==> config.mk <==
export PLATFORM = ihp-sg13g2
export DESIGN_NAME = demux_1to9_clk_flat
export DESIGN_NICKNAME = d
export VERILOG_FILES = /design/src/rtl/demux_1to9_clk_if.sv /design/src/rtl/demux_1to9_clk.sv /design/src/flat_wrapper.sv
export SDC_FILE = /design/constraint.sdc
export NUM_CORES = 1
export LEC_CHECK = 0
export BUFFER_PORTS_ARGS = -buffer_cell sg13g2_buf_2
export CAP_MARGIN = 20
export CORE_MARGIN = 20
export CORE_UTILIZATION = 59
export CTS_BUF_LIST = sg13g2_buf_8
export DETAILED_ROUTE_END_ITERATION = 10
export GPL_TIMING_DRIVEN = 1
export PLACE_DENSITY_LB_ADDON = 0.3
export SYNTH_ARGS = -nofsm -noshare
export SYNTH_HDL_FRONTEND = slang
export SYNTH_SLANG_ARGS = --single-unit
export TNS_END_PERCENT = 1
==> constraint.sdc <==
create_clock -name clk -period 4 [get_ports clk]
set_input_delay 0.6 -clock clk [delete_from_list [all_inputs] [get_ports clk]]
set_output_delay 0.6 -clock clk [all_outputs]
set_load 0.02 [all_outputs]
==> src/rtl/demux_1to9_clk_if.sv <==
// demux_1to9_clk_if
// Groups the beat-input handshake and the vector hand-off handshake of the
// 1-to-9 lane demultiplexer into one bundle. The producer/consumer side
// (testbench or surrounding logic) uses the master modport. The
// demultiplexer itself uses the slave modport.
interface demux_1to9_clk_if #(
    parameter int DATA_WIDTH = 8
);

    // Beat input side
    logic                        in_valid;
    logic                        in_ready;
    logic [DATA_WIDTH-1:0]       in_data;
    logic [3:0]                  in_sel;
    logic                        flush;

    // Vector output side
    logic [7:0][DATA_WIDTH-1:0]  vec;
    logic [7:0]                  mask;
    logic                        out_valid;
    logic                        out_ready;

    // Status
    logic                        sel_err;

    // Environment side: offers beats, consumes vectors
    modport master (
        output in_valid,
        output in_data,
        output in_sel,
        output flush,
        output out_ready,
        input  in_ready,
        input  vec,
        input  mask,
        input  out_valid,
        input  sel_err
    );

    // Demultiplexer side
    modport slave (
        input  in_valid,
        input  in_data,
        input  in_sel,
        input  flush,
        input  out_ready,
        output in_ready,
        output vec,
        output mask,
        output out_valid,
        output sel_err
    );

endinterface

==> src/rtl/demux_1to9_clk.sv <==
// demux_1to9_clk
// Routes incoming words into one of eight registered lanes (select 0..7),
// discards select 8, and hands the collected lane bank downstream once all
// eight lanes have been written or a flush is requested.
//
// Optional feature macro: DEMUX_SEL_ERR_EN
//   defined   : selects 9..15 are dropped and raise a sticky sel_err flag
//   undefined : selects 9..15 behave exactly like the discard select 8 and
//               sel_err is tied low
module demux_1to9_clk #(
    parameter int DATA_WIDTH = 8
) (
    input  logic             clk,
    input  logic             reset,
    demux_1to9_clk_if.slave  bus
);

    localparam logic [0:0] COLLECT = 1'b0;
    localparam logic [0:0] FULL    = 1'b1;

    logic [0:0]                 state;
    logic [0:0]                 state_next;

    // Goes high at the first edge after reset releases, so that the input
    // side stays closed while reset is held and opens one cycle later.
    logic                       alive;

    logic [7:0][DATA_WIDTH-1:0] lanes;
    logic [7:0][DATA_WIDTH-1:0] lanes_next;
    logic [7:0]                 lane_mask;
    logic [7:0]                 lane_mask_next;

    logic                       accept;
    logic                       take;
    logic                       lane_hit;
    logic [7:0]                 lane_onehot;
    logic                       go_full;

`ifdef DEMUX_SEL_ERR_EN
    logic                       sel_illegal;
    logic                       err_q;
    logic                       err_next;
`endif

    // Handshake outputs come purely from registered state, so neither
    // ready nor valid has a combinational path from the opposite side.
    assign bus.in_ready  = alive && (state == COLLECT);
    assign bus.out_valid = (state == FULL);
    assign bus.vec       = lanes;
    assign bus.mask      = lane_mask;

    assign accept = bus.in_valid && bus.in_ready;
    assign take   = bus.out_valid && bus.out_ready;

    // Select decode: the top select bit clear means a real lane 0..7
    assign lane_hit    = ~bus.in_sel[3];
    assign lane_onehot = 8'b0000_0001 << bus.in_sel[2:0];

`ifdef DEMUX_SEL_ERR_EN
    assign sel_illegal = bus.in_sel[3] && (bus.in_sel[2:0] != 3'd0);
    assign bus.sel_err = err_q;
`else
    assign bus.sel_err = 1'b0;
`endif

    // Next-state and lane-bank update: writes land first, then the
    // transition decision looks at the post-write mask so a beat that
    // arrives together with flush (or completes the bank) is included.
    always_comb begin
        state_next     = state;
        lanes_next     = lanes;
        lane_mask_next = lane_mask;
        go_full        = 1'b0;
`ifdef DEMUX_SEL_ERR_EN
        err_next       = err_q;
`endif
        case (state)
            COLLECT: begin
                if (accept && lane_hit) begin
                    lanes_next[bus.in_sel[2:0]] = bus.in_data;
                    lane_mask_next              = lane_mask | lane_onehot;
                end
`ifdef DEMUX_SEL_ERR_EN
                if (accept && sel_illegal) begin
                    err_next = 1'b1;
                end
`endif
                if (lane_mask_next == 8'hFF) begin
                    go_full = 1'b1;
                end else if (bus.flush && (lane_mask_next != 8'h00)) begin
                    go_full = 1'b1;
                end
                if (go_full) begin
                    state_next = FULL;
                end
            end
            FULL: begin
                if (take) begin
                    lanes_next     = '0;
                    lane_mask_next = 8'h00;
                    state_next     = COLLECT;
                end
            end
            default: begin
                lanes_next     = '0;
                lane_mask_next = 8'h00;
                state_next     = COLLECT;
            end
        endcase
    end

    // State, lane bank and mask registers; reset discards any partial or
    // pending vector immediately without waiting for a clock edge.
    always_ff @(posedge clk or posedge reset) begin
        if (reset) begin
            state     <= COLLECT;
            alive     <= 1'b0;
            lanes     <= '0;
            lane_mask <= 8'h00;
        end else begin
            state     <= state_next;
            alive     <= 1'b1;
            lanes     <= lanes_next;
            lane_mask <= lane_mask_next;
        end
    end

`ifdef DEMUX_SEL_ERR_EN
    // Sticky illegal-select flag, cleared only by reset
    always_ff @(posedge clk or posedge reset) begin
        if (reset) begin
            err_q <= 1'b0;
        end else begin
            err_q <= err_next;
        end
    end
`endif

endmodule

==> src/flat_wrapper.sv <==
// flat-port wrapper written by rule: the top's interface ports become plain ports
module demux_1to9_clk_flat 
#(
    parameter int DATA_WIDTH = 8
)
  (clk, reset, bus_in_valid, bus_in_data, bus_in_sel, bus_flush, bus_out_ready, bus_in_ready, bus_vec, bus_mask, bus_out_valid, bus_sel_err);
  demux_1to9_clk_if #(.DATA_WIDTH(DATA_WIDTH)) bus_i ();
  input  logic clk;
  input  logic reset;
  input wire logic [$bits(bus_i.in_valid)-1:0] bus_in_valid;
  input wire logic [$bits(bus_i.in_data)-1:0] bus_in_data;
  input wire logic [$bits(bus_i.in_sel)-1:0] bus_in_sel;
  input wire logic [$bits(bus_i.flush)-1:0] bus_flush;
  input wire logic [$bits(bus_i.out_ready)-1:0] bus_out_ready;
  output wire logic [$bits(bus_i.in_ready)-1:0] bus_in_ready;
  output wire logic [$bits(bus_i.vec)-1:0] bus_vec;
  output wire logic [$bits(bus_i.mask)-1:0] bus_mask;
  output wire logic [$bits(bus_i.out_valid)-1:0] bus_out_valid;
  output wire logic [$bits(bus_i.sel_err)-1:0] bus_sel_err;
  assign bus_i.in_valid = bus_in_valid;
  assign bus_i.in_data = bus_in_data;
  assign bus_i.in_sel = bus_in_sel;
  assign bus_i.flush = bus_flush;
  assign bus_i.out_ready = bus_out_ready;
  assign bus_in_ready = bus_i.in_ready;
  assign bus_vec = bus_i.vec;
  assign bus_mask = bus_i.mask;
  assign bus_out_valid = bus_i.out_valid;
  assign bus_sel_err = bus_i.sel_err;
  demux_1to9_clk #(.DATA_WIDTH(DATA_WIDTH)) u_core (.clk(clk), .reset(reset), .bus(bus_i));
endmodule
==> Implementation_results.wiki, run 1 <==
{| class="wikitable"
! Metric !! Value
|-
| Outcome || finished with violations
|-
| Violated checks || max-fanout violations
|-
| Number of different library cells in the post-synthesis netlist || 28
|-
| Final-report setup violation count || 0
|-
| Syn nets || 305
|-
| Total routed wirelength || 12,630 microns
|-
| Final slew viol count || 0
|-
| Arr. time, crit path || 1.86 ns
|-
| Highest-count cells in the layout ignoring fill and taps || buf_2 (90), dfrbpq_1 (74), a21o_1 (56)
|-
| Buffer type at the clock tree root || buf_8
|-
| Count of hold buffers inserted by post-cts repair || 0
|-
| Instance count after placement with tap cells included || 395
|-
| Initial standard-cell utilization of the core || 0.6114
|-
| Clock tree from TritonCTS || built
|-
| Antenna violations before repair || 0
|-
| Clock-pin slew reported for the worst setup and hold paths after clock tree synthesis || 0.03 ns
|-
| Global-route wire length before repair || 18,810 microns
|-
| Well-tap cell count || 0
|-
| First-pass DRT Iterations || 4
|-
| Drc violations || 0
|-
| Area of the die || 19,970 sq um
|-
| Max-slew headroom at the worst pin || 0.8502
|-
| Cell count after synthesis || 288
|-
| Clock Latency Late Sink || 0.22 ns
|-
| Number of global-route vias before repair || 2,665
|-
| Count of antenna-violating nets left after detailed routing || 0
|-
| Routability cong. || 0.5339
|-
| All-Layer GR Usage || 0.08745
|-
| RSZ-0062 raised after global routing || no
|-
| Post-route setup TNS || 0 ns
|-
| Clock Tree Buf Depth || 2
|-
| Clk sinks || 74
|-
| Number of maximum-capacitance constraint violations || 0
|-
| Count of synthesis-stage warnings from yosys || 1
|-
| Width of the chip || 141.3 microns
|-
| Resized Gates After CTS || 0
|-
| Leading cell type in the layout, fill and taps excluded || buf_2
|-
| Final Skew || 0.005356 ns
|-
| Worst-path fanout max || 8
|-
| Required time worst endpoint || 4.11 ns
|-
| Final instance count without filler cells || 418
|-
| CP Class || primary input to register
|-
| Period utilization || 0.4390
|-
| Ports placed on the boundary || 92
|-
| Die outline height || 141.3 microns
|-
| Area of the core || 9907 sq um
|-
| Area of the mapped netlist || 6056 sq um
|-
| Average footprint of a synthesized cell || 21.03 sq um
|-
| Max Clk Rate || 0.5695 GHz
|-
| Number of nets at the end of the flow || 431
|-
| Vias per Instance || 6.242
|-
| Max IR drop VDD || 2.147 mV
|-
| Filler cell count || 427
|-
| DP Wirelength || 9401 microns
|-
| Count of endpoints failing hold in the final timing report || 0
|-
| Number of DRC violations after detailed-routing iteration 0 || 193
|-
| Placement Rows || 26
|-
| Slew at the pin closest to its max-slew limit || 0.3756 ns
|-
| Leak || 0.2159 uW
|-
| Sequential element share of the synthesized area || 0.5986
|-
| Total grt overflow || 0
|-
| Port-buffer cells || 90
|-
| Critical Path Source Type || primary input
|-
| Max-fanout violation count || 1
|-
| H-Tree Level Count || 4
|-
| Mean routed wirelength per cell || 30.22 microns
|-
| Pwr/cell area || 287.4 nW/um^2
|-
| Fraction of final layout cells with drive strength greater than 1 || 0.3158
|-
| Maximum number of pins on one net before global-route repair || 17
|-
| Synth Register Bits || 74
|-
| Pre-CTS worst setup slack || 2.069 ns
|-
| Total CTS buffers || 17
|-
| Critical path endpoint category || register
|-
| Min cycle time layout || 1.756 ns
|-
| Vias || 2,609
|-
| Setup slack after layout || 2.244 ns
|-
| Area delta synth->final || 19.80%
|-
| Class of the tightest hold or removal check || register to register
|-
| Post-CTS repair timing setup buffer count || 0
|-
| Total inserted antenna cells || 0
|-
| Total power consumption of the routed design || 2085 uW
|}
[final timing paths]
path | slack, ns | to | cells after the start | from
min in group asynchronous | 0.83 | u_core.bus.vec[31]$_DFFE_PP0P_ | 3 | reset
max | 2.24 | u_core.bus.vec[59]$_DFFE_PP0P_ | 9 | bus_in_valid
min reg2reg | 0.31 | u_core.bus.vec[9]$_DFFE_PP0P_ | 1 | u_core.bus.vec[9]$_DFFE_PP0P_
max in group asynchronous | 2.39 | u_core.bus.vec[5]$_DFFE_PP0P_ | 6 | reset
min | 0.31 | u_core.bus.vec[9]$_DFFE_PP0P_ | 1 | u_core.bus.vec[9]$_DFFE_PP0P_
max reg2reg | 2.47 | u_core.bus.vec[59]$_DFFE_PP0P_ | 8 | u_core.bus.out_valid$_DFF_PP0_
[power breakdown]
group | switching [uW] | internal (uW) | total (uW)
Combinational | 249 | 149 | 399
Sequential | 39.0 | 1140 | 1180
Clock | 194 | 313 | 507
Total | 482 | 1600 | 2090
[critical path, stage by stage]
cell and delay, ns:
buf_2 0.05, nor2b_2 0.15, buf_1 0.15, nand4_1 0.22
nor2b_2 0.15, buf_1 0.13, buf_1 0.17, nor3_1 0.13
a21o_1 0.11
[final cells by class]
type	instances	area, sq um	share of cell area
clock inverters	6	32.66	0.004501
inverters	10	56.25	0.007752
multi-input cells	188	2085	0.2873
repair buffers	121	1041	0.1435
tie cells	2	14.52	0.002000
clock buffers	17	401.0	0.05526
flip-flops and latches	74	3625	0.4996
[metrics by stage]
| step | utilization | cell area, sq um | hold WS, ns |
|---|---|---|---|
| after floorplan | - | 6056 | 0.3495 |
| after global placement | 0.6886 | 6822 | 0.2975 |
| after detailed placement | 0.6886 | 6822 | 0.3007 |
| after CTS | 0.7324 | 7256 | 0.3094 |
| after global routing | 0.7324 | 7256 | 0.3142 |
| final | 0.7324 | 7256 | 0.3050 |
[metal layers]
metal / vias to the layer above / GRT usage / wire (microns)
Metal3: 52 / 0.1361 / 5649
Metal1: 1338 / - / -
Metal4: 0 / 0.0004747 / 304
Metal5: - / 0 / 0
Metal2: 1219 / 0.2243 / 6678
[cells by family after synthesis]
group                  after synthesis  share of synthesized area
AND/OR/NAND/NOR                    111                     0.1813
flip-flops                          74                     0.5986
multiplexers                         8                    0.02397
AO/OA/AOI/OAI                       69                     0.1390
buffers and inverters               24                    0.05482
other                                2                   0.002397
[sequential cells by signal (all words and copies together) (netlist names)]
register              cells
u_core.bus.out_valid      1
u_core.alive              1
u_core.bus.vec           64
u_core.bus.mask           8
[Yosys cell counts (all sizes together)]
library cell   n  share of area
buf           14          0.046
a221oi         1         0.0024
a21oi          8          0.012
dfrbpq        74           0.60
a21o          56           0.12
nand2b         9          0.017
nor3          57          0.088
nand4          9          0.016
and2           3         0.0045
nand2          8          0.013
or2            1         0.0015
nor2b         11          0.023
nor4           1         0.0018
tielo          1         0.0012
a22oi          4         0.0072
or4            1         0.0024
nor2          11          0.014
mux2           8          0.024
inv           10         0.0093
tiehi          1         0.0012
Note: power is estimated with default switching activity, not from simulation.
==> run 2, diff against run 1 <==
--- a/config.mk
+++ b/config.mk
@@ -5,10 +5,11 @@
 export SDC_FILE = /design/constraint.sdc
 export NUM_CORES = 1
 export LEC_CHECK = 0
+export ABC_AREA = 1
 export BUFFER_PORTS_ARGS = -buffer_cell sg13g2_buf_2
 export CAP_MARGIN = 20
 export CORE_MARGIN = 20
-export CORE_UTILIZATION = 59
+export CORE_UTILIZATION = 50
 export CTS_BUF_LIST = sg13g2_buf_8
 export DETAILED_ROUTE_END_ITERATION = 10
 export GPL_TIMING_DRIVEN = 1
==> constraint.sdc (replaced) <==
create_clock -name clk -period 1.6 [get_ports clk]
set_input_delay 0.24 -clock clk [delete_from_list [all_inputs] [get_ports clk]]
set_output_delay 0.24 -clock clk [all_outputs]
set_load 0.02 [all_outputs]
==> run 2 against run 1 <==
The run still ends with max-fanout violations unresolved. Worst setup slack got worse by 2.0 ns. Register-to-register slack lost 2.2 ns. Cell count is 24% higher. Largest cell class unchanged.
==> Implementation_results.wiki, run 2 <==
{| class="wikitable"
! Metric !! Value
|-
| First-pass DRT Iterations || 4 (unchanged)
|-
| Max reg flops || 64 (unchanged)
|-
| Number of nets at the end of the flow || 530 (was 431)
|-
| Critical path's largest stage delay || 0.23 ns (was 0.22 ns)
|-
| Number of DRC violations after detailed-routing iteration 0 || 221 (was 193)
|-
| Total routed wirelength || 13,020 microns (was 12,630 microns)
|-
| Antenna violations before repair || 0 (unchanged)
|-
| All-Layer GR Usage || 0.07694 (was 0.08745)
|-
| Count of endpoints failing hold in the final timing report || 0 (unchanged)
|-
| Leak || 0.3084 uW (was 0.2159 uW)
|-
| RSZ-0062 raised after global routing || no (unchanged)
|-
| Multi-input logic area || 1900 sq um (was 2085 sq um)
|-
| Synth Register Bits || 74 (unchanged)
|-
| Mean routed wirelength per cell || 25.19 microns (was 30.22 microns)
|-
| Placement Rows || 28 (was 26)
|-
| Endpoint of the worst-slack reg-to-reg timing path || u_core.bus.vec[17]$_DFFE_PP0P_ (was u_core.bus.vec[59]$_DFFE_PP0P_)
|-
| H-Tree Level Count || 4 (unchanged)
|-
| Number of cells traversed by the worst register-to-register path || 9 (was 8)
|-
| Max Clk Rate || 0.7481 GHz
|-
| Final Skew || 0.002491 ns (was 0.005356 ns)
|-
| Total inserted antenna cells || 0 (unchanged)
|-
| Clock Tree Buf Depth || 2 (unchanged)
|-
| Max-fanout violation count || 1 (unchanged)
|-
| Min cycle time layout || 1.337 ns
|-
| Routability cong. || 0.5499 (was 0.5339)
|-
| Clock-pin slew reported for the worst setup and hold paths after clock tree synthesis || 0.03 ns (about the same)
|-
| Initial standard-cell utilization of the core || 0.5313 (was 0.6114)
|-
| Period utilization || 0.8354
|-
| Total CTS buffers || 17 (unchanged)
|-
| Area of the core || 11,840 sq um (was 9907 sq um)
|-
| Die outline height || 152.2 microns (was 141.3 microns)
|-
| Area delta synth->final || 20.63% (was 19.80%)
|-
| Post-CTS repair timing setup buffer count || 0 (unchanged)
|-
| Highest-delay cell along the critical path || dfrbpq_1 (was nand4_1)
|-
| Well-tap cell count || 0 (unchanged)
|-
| Count of cells along the worst hold path || 4 (was 1)
|-
| Most instantiated library cell after synthesis || dfrbpq_1 (unchanged)
|-
| Required time worst endpoint || 1.71 ns (was 4.11 ns)
|-
| Fraction of final layout cells with drive strength greater than 1 || 0.2882 (was 0.3158)
|-
| Ys flop type || dfrbpq_1 (unchanged)
|-
| Critical Path Source Type || register (was primary input)
|-
| Clock Latency Late Sink || 0.23 ns (was 0.22 ns)
|-
| Ports placed on the boundary || 92 (unchanged)
|-
| Count of hold buffers inserted by post-cts repair || 0 (unchanged)
|-
| Count of antenna-violating nets left after detailed routing || 0 (unchanged)
|-
| Area of the die || 23,150 sq um (was 19,970 sq um)
|-
| Max-slew headroom at the worst pin || 0.8908 (was 0.8502)
|-
| Cell area after layout || 7586 sq um (was 7256 sq um)
|-
| Slew at the pin closest to its max-slew limit || 0.2737 ns (was 0.3756 ns)
|-
| Final-report setup violation count || 0 (unchanged)
|-
| CP startpoint || u_core.bus.out_valid$_DFF_PP0_ (was bus_in_valid)
|-
| Largest cells by area after synthesis || dfrbpq_1 (58%), nand3_1 (9.2%), o21ai_1 (9.2%) (was dfrbpq_1 (60%), a21o_1 (12%), nor3_1 (8.2%))
|-
| Share of the synthesized area in the top cell type || 0.5765 (was 0.5986)
|-
| Syn nets || 387 (was 305)
|-
| Global-route wire length before repair || 19,240 microns (was 18,810 microns)
|-
| Final slew viol count || 0 (unchanged)
|-
| Max IR drop VDD || 18.28 mV (was 2.147 mV)
|-
| DP Wirelength || 9964 microns (was 9401 microns)
|-
| Critical path endpoint category || register (unchanged)
|-
| Leading cell type in the layout, fill and taps excluded || buf_2 (unchanged)
|-
| Ordered list of cells on the worst path || inv_2, nand2_2, nor2_2, buf_1, nand2_2, nand2_2, buf_1, buf_1, o21ai_1 (was buf_2, nor2b_2, buf_1, nand4_1, nor2b_2, buf_1, buf_1, nor3_1, a21o_1)
|-
| Cell type contributing the most total cell area after synthesis || dfrbpq_1 (unchanged)
|-
| Width of the chip || 152.2 microns (was 141.3 microns)
|-
| Number of different library cells in the post-synthesis netlist || 26 (was 28)
|-
| Commonest cells post-synth || dfrbpq_1 (74), inv_1 (73), nand3_1 (64), o21ai_1 (64), nand2_2 (19) (was dfrbpq_1 (74), a21o_1 (56), nor3_1 (55))
|-
| Count of synthesis-stage warnings from yosys || 1 (unchanged)
|-
| Cell count after synthesis || 370 (was 288)
|-
| Worst-path fanout max || 8 (unchanged)
|-
| Maximum number of pins on one net before global-route repair || 17 (unchanged)
|-
| Highest-count cells in the layout ignoring fill and taps || buf_2 (95), inv_1 (78), dfrbpq_1 (74) (was buf_2 (90), dfrbpq_1 (74), a21o_1 (56))
|-
| Violated checks || max-fanout violations (unchanged)
|-
| Number of global-route vias before repair || 2,831 (was 2,665)
|-
| Arr. time, crit path || 1.45 ns (was 1.86 ns)
|-
| Vias per Instance || 5.482 (was 6.242)
|-
| Critical Path Sink || u_core.bus.vec[17]$_DFFE_PP0P_ (was u_core.bus.vec[59]$_DFFE_PP0P_)
|-
| Pwr/cell area || 766.7 nW/um^2 (was 287.4 nW/um^2)
|-
| Reg2Reg Launch Point || u_core.bus.out_valid$_DFF_PP0_ (unchanged)
|-
| Port-buffer cells || 90 (unchanged)
|-
| CP Class || register to register (was primary input to register)
|-
| Buffer type at the clock tree root || buf_8 (unchanged)
|-
| Number of maximum-capacitance constraint violations || 0 (unchanged)
|-
| Class of the tightest hold or removal check || primary input to register (was register to register)
|-
| Clk sinks || 74 (unchanged)
|-
| Drc violations || 0 (unchanged)
|-
| Resized Gates After CTS || 0 (unchanged)
|-
| Sequential element share of the synthesized area || 0.5765 (was 0.5986)
|-
| Total placed instance area || 7152 sq um (was 6822 sq um)
|-
| Area of the mapped netlist || 6289 sq um (was 6056 sq um)
|-
| Outcome || finished with violations (unchanged)
|-
| Vias || 2,834 (was 2,609)
|-
| Average footprint of a synthesized cell || 17.00 sq um (was 21.03 sq um)
|-
| Filler cell count || 624 (was 427)
|-
| Worst R2R Setup Slack || 0.26 ns (was 2.47 ns)
|-
| Sequential standard cell area || 3625 sq um (unchanged)
|-
| Total grt overflow || 0 (unchanged)
|-
| Post-route setup TNS || 0 ns (unchanged)
|-
| Clock tree from TritonCTS || built (unchanged)
|}
[run 2: changes by cell type after synthesis, moves of 4 or more]
cell,before,now
nor2b_1,0,8
a21o_1,56,1
a22oi_1,4,0
nor2_2,1,7
nand3_1,0,64
o21ai_1,0,64
nor2b_2,11,0
nand2_2,6,19
nand2_1,2,14
nand4_1,9,0
mux2_1,8,0
inv_1,9,73
nor3_1,55,1
[run 2: worst min-delay path by stage]
stage	start	endpoint	slack, ns
final	bus_out_ready	u_core.bus.out_valid$_DFF_PP0_	0.24
after global routing	bus_out_ready	u_core.bus.out_valid$_DFF_PP0_	0.23
after CTS	bus_out_ready	u_core.bus.out_valid$_DFF_PP0_	0.22
after detailed placement	u_core.bus.vec[63]$_DFFE_PP0P_	u_core.bus.vec[63]$_DFFE_PP0P_	0.29
after global placement	u_core.bus.vec[50]$_DFFE_PP0P_	u_core.bus.vec[50]$_DFFE_PP0P_	0.29
after floorplan	u_core.bus.vec[10]$_DFFE_PP0P_	u_core.bus.vec[10]$_DFFE_PP0P_	0.34
[run 2: kinds of logic (layout without fill, tap and decap cells)]
logic type,count (synthesis),count (layout),synth area share
buffers and inverters,91,238,0.1192
AO/OA/AOI/OAI,74,74,0.1082
AND/OR/NAND/NOR,129,129,0.1939
other,2,2,0.002308
flip-flops,74,74,0.5765
[run 2: critical path, delay by kind of cell, from the launching register on]
kind                   cells  cell delay (ns)
AOI/OAI and AO/OA          1             0.07
buffers and inverters      4             0.52
DFF                        1             0.23
and+or+nand+nor            4             0.38
[run 2: area by class of cell]
cell class	instances	area share
sequential	74	0.4779
multi-input combinational	203	0.2504
timing repair buffer	139	0.1557
inverter	76	0.05692
clock buffer	17	0.05286
clock inverter	6	0.004305
tie	2	0.001913
[run 2: power breakdown]
part / internal (uW) / total (uW) / switching (uW)
combinational: 462 / 1290 / 827
clock: 783 / 1270 / 487
sequential: 3110 / 3260 / 143
total: 4360 / 5820 / 1460
[run 2: metal layers]
metal / vias to the layer above / GRT usage / routed length (microns) / part of all wire
Metal3: 37 / 0.1249 / 6012 / 0.46
Metal1: 1538 / - / - / -
Metal2: 1259 / 0.1897 / 6790 / 0.52
Metal5: - / 0 / 0 / 0
Metal4: 0 / 0.0005899 / 220 / 0.017
[run 2: metrics by stage]
step	power [uW]	hold WS, ns	util	worst slack (ns)	std cells
final	5816	0.2391	0.6409	0.2633	517
after global routing	6075	0.2276	0.6409	0.1425	517
after CTS	5870	0.2247	0.6409	0.2697	517
after detailed placement	4598	0.2896	0.6042	0.2239	494
after global placement	4567	0.2878	0.6042	0.2733	494
after floorplan	4083	0.3354	-	0.5093	370
==> run 3, diff against run 2 <==
==> constraint.sdc (replaced) <==
create_clock -name clk -period 1.2 [get_ports clk]
set_input_delay 0.18 -clock clk [delete_from_list [all_inputs] [get_ports clk]]
set_output_delay 0.18 -clock clk [all_outputs]
set_load 0.02 [all_outputs]
==> run 3 against run 2 <==
Register-to-register slack worse by 0.16 ns. The flow still finishes with violations (max-fanout violations). Combinational power up 41%. Flip-flop and latch count unchanged. Total power up 35%. Via count up 2.0%.
==> Implementation_results.wiki, run 3 (synthesis gave the netlist of run 2 again) <==
{| class="wikitable"
! Metric !! Value
|-
| Total CTS buffers || 17 (unchanged)
|-
| First-pass DRT Iterations || 4 (unchanged)
|-
| Leading cell type in the layout, fill and taps excluded || buf_2 (unchanged)
|-
| Vias || 2,890 (was 2,834)
|-
| Violated checks || max-fanout violations (unchanged)
|-
| Pwr/cell area || 1010 nW/um^2 (was 766.7 nW/um^2)
|-
| Post-route setup TNS || 0 ns (unchanged)
|-
| Outcome || finished with violations (unchanged)
|-
| Area of the die || 23,150 sq um (unchanged)
|-
| Final Skew || 0.005709 ns (was 0.002491 ns)
|-
| Multi-input logic area || 1900 sq um (unchanged)
|-
| Count of antenna-violating nets left after detailed routing || 0 (unchanged)
|-
| CP Class || register to register (unchanged)
|-
| Slew at the pin closest to its max-slew limit || 0.2276 ns (was 0.2737 ns)
|-
| H-Tree Level Count || 4 (unchanged)
|-
| Filler cell count || 608 (was 624)
|-
| Arr. time, crit path || 1.21 ns (was 1.45 ns)
|-
| Routability cong. || 0.5534 (was 0.5499)
|-
| Critical path endpoint category || register (unchanged)
|-
| Maximum number of pins on one net before global-route repair || 17 (unchanged)
|-
| Worst-path fanout max || 8 (unchanged)
|-
| Number of nets at the end of the flow || 539 (was 530)
|-
| Max-slew headroom at the worst pin || 0.9092 (was 0.8908)
|-
| Final-report setup violation count || 0 (unchanged)
|-
| Period utilization || 0.9126 (was 0.8354)
|-
| Routed length on Metal4 || 168 microns (was 220 microns)
|-
| Number of maximum-capacitance constraint violations || 0 (unchanged)
|-
| Pre-CTS worst setup slack || 0.06817 ns (was 0.2239 ns)
|-
| Routed length on Metal2 || 6930 microns (was 6790 microns)
|-
| Fraction of final layout cells with drive strength greater than 1 || 0.3213 (was 0.2882)
|-
| Area delta synth->final || 23.57% (was 20.63%)
|-
| Clk sinks || 74 (unchanged)
|-
| Min cycle time layout || 1.095 ns (was 1.337 ns)
|-
| Clock-pin slew reported for the worst setup and hold paths after clock tree synthesis || 0.03 ns (about the same)
|-
| Clock Tree Buf Depth || 2 (unchanged)
|-
| Max IR drop VDD || 10.78 mV (was 18.28 mV)
|-
| Drc violations || 0 (unchanged)
|-
| Required time worst endpoint || 1.31 ns (was 1.71 ns)
|-
| Critical path's largest stage delay || 0.20 ns (was 0.23 ns)
|-
| Mean routed wirelength per cell || 25.12 microns (was 25.19 microns)
|-
| Well-tap cell count || 0 (unchanged)
|-
| All-Layer GR Usage || 0.07800 (was 0.07694)
|-
| Antenna violations before repair || 0 (unchanged)
|-
| Global-route wire length before repair || 20,010 microns (was 19,240 microns)
|-
| Ordered list of cells on the worst path || inv_2, nand2_2, nor2_2, buf_4, nand2_2, nand2b_1, nand2_1, nor2_2, nand2_2, a21oi_2, nand2_1, nand2_1 (was inv_2, nand2_2, nor2_2, buf_1, nand2_2, nand2_2, buf_1, buf_1, o21ai_1)
|-
| Leak || 0.3019 uW (was 0.3084 uW)
|-
| Critical Path Source Type || register (unchanged)
|-
| Initial standard-cell utilization of the core || 0.5313 (unchanged)
|-
| Total routed wirelength || 13,210 microns (was 13,020 microns)
|-
| Vias per Instance || 5.494 (was 5.482)
|-
| Ports placed on the boundary || 92 (unchanged)
|-
| Clock tree from TritonCTS || built (unchanged)
|-
| RSZ-0062 raised after global routing || no (unchanged)
|-
| Area of the core || 11,840 sq um (unchanged)
|-
| Max-fanout violation count || 1 (unchanged)
|-
| Placement Rows || 28 (unchanged)
|-
| DP Wirelength || 10,110 microns (was 9964 microns)
|-
| Setup slack after layout || 0.1049 ns (was 0.2633 ns)
|-
| Count of endpoints failing hold in the final timing report || 0 (unchanged)
|-
| Sequential standard cell area || 3627 sq um (was 3625 sq um)
|-
| Highest-delay cell along the critical path || dfrbpq_2 (was dfrbpq_1)
|-
| Die outline height || 152.2 microns (unchanged)
|-
| Buffer type at the clock tree root || buf_8 (unchanged)
|-
| Highest-count cells in the layout ignoring fill and taps || buf_2 (107), inv_1 (78), dfrbpq_1 (73) (was buf_2 (95), inv_1 (78), dfrbpq_1 (74))
|-
| Port-buffer cells || 90 (unchanged)
|-
| Max reg flops || 64 (unchanged)
|-
| Number of global-route vias before repair || 2,999 (was 2,831)
|-
| Max Clk Rate || 0.9132 GHz (was 0.7481 GHz)
|-
| Number of DRC violations after detailed-routing iteration 0 || 160 (was 221)
|-
| Clock Latency Late Sink || 0.23 ns (about the same)
|-
| Total grt overflow || 0 (unchanged)
|-
| Class of the tightest hold or removal check || primary input to register (unchanged)
|-
| Total inserted antenna cells || 0 (unchanged)
|-
| Width of the chip || 152.2 microns (unchanged)
|-
| Final slew viol count || 0 (unchanged)
|-
| Count of hold buffers inserted by post-cts repair || 0 (unchanged)
|-
| WL Metal3 || 6114 microns (was 6012 microns)
|}
run 3: changes by cell type in the layout (fill, tap and decap cells not counted):
cell,change
buf_8,+5
buf_4,+2
buf_1,-10
dfrbpq_2,+1
buf_2,+12
dfrbpq_1,-1
run 3: what timing repair did:
action | 4_1_cts | 5_1_grt
setup endpoints to repair | 0 | 9
setup buffers | 0 | 0
resized for setup | 0 | 2
run 3: stage by stage:
step / instance area, sq um / util / power, uW / hold WS [ns] / std cells
after global routing: 7771 / 0.6565 / 8173 / 0.1617 / 526
after CTS: 7767 / 0.6562 / 7902 / 0.1611 / 526
final: 7771 / 0.6565 / 7845 / 0.1755 / 526
after detailed placement: 7334 / 0.6196 / 6210 / 0.2897 / 503
after floorplan: 6291 / - / 5444 / 0.3119 / 370
after global placement: 7334 / 0.6196 / 6169 / 0.2869 / 503
run 3: cell type report:
class                      count  share of cell area
inverter                      76             0.05557
tie                            2            0.001868
multi-input combinational    203              0.2445
sequential                    74              0.4667
timing repair buffer         148              0.1756
clock buffer                  17             0.05160
clock inverter                 6            0.004203
run 3: metal layers:
| layer | part of all wire | global-route usage | up-vias |
|---|---|---|---|
| Metal5 | 0 | 0 | - |
| Metal4 | 0.013 | 0 | 0 |
| Metal3 | 0.46 | 0.1277 | 27 |
| Metal2 | 0.52 | 0.1915 | 1314 |
| Metal1 | - | - | 1549 |
run 3: report_power, final:
part	switching (uW)	total (uW)	internal [uW]
clock network	640	1680	1040
registers	187	4340	4160
logic	1130	1820	689
run 3: worst paths after layout:
check | startpoint | to | slack, ns | depth (start not counted)
worst max-delay path | u_core.bus.out_valid$_DFF_PP0_ | u_core.bus.out_valid$_DFF_PP0_ | 0.10 | 12
worst min-delay path | bus_out_ready | u_core.bus.out_valid$_DFF_PP0_ | 0.18 | 4
worst max register to register | u_core.bus.out_valid$_DFF_PP0_ | u_core.bus.out_valid$_DFF_PP0_ | 0.10 | 12
worst min register to register | u_core.bus.vec[40]$_DFFE_PP0P_ | u_core.bus.vec[40]$_DFFE_PP0P_ | 0.30 | 2
max in group asynchronous | reset | u_core.bus.vec[36]$_DFFE_PP0P_ | 0.58 | 4
min in group asynchronous | reset | u_core.bus.vec[55]$_DFFE_PP0P_ | 0.25 | 2
run 3: worst max-delay path: cells and delay by family, from the launching register on:
family | cells | cell delay, ns
AND/OR/NAND/NOR | 9 | 0.54
flip-flops | 1 | 0.20
buffers and inverters | 2 | 0.17
AO/OA/AOI/OAI | 1 | 0.06
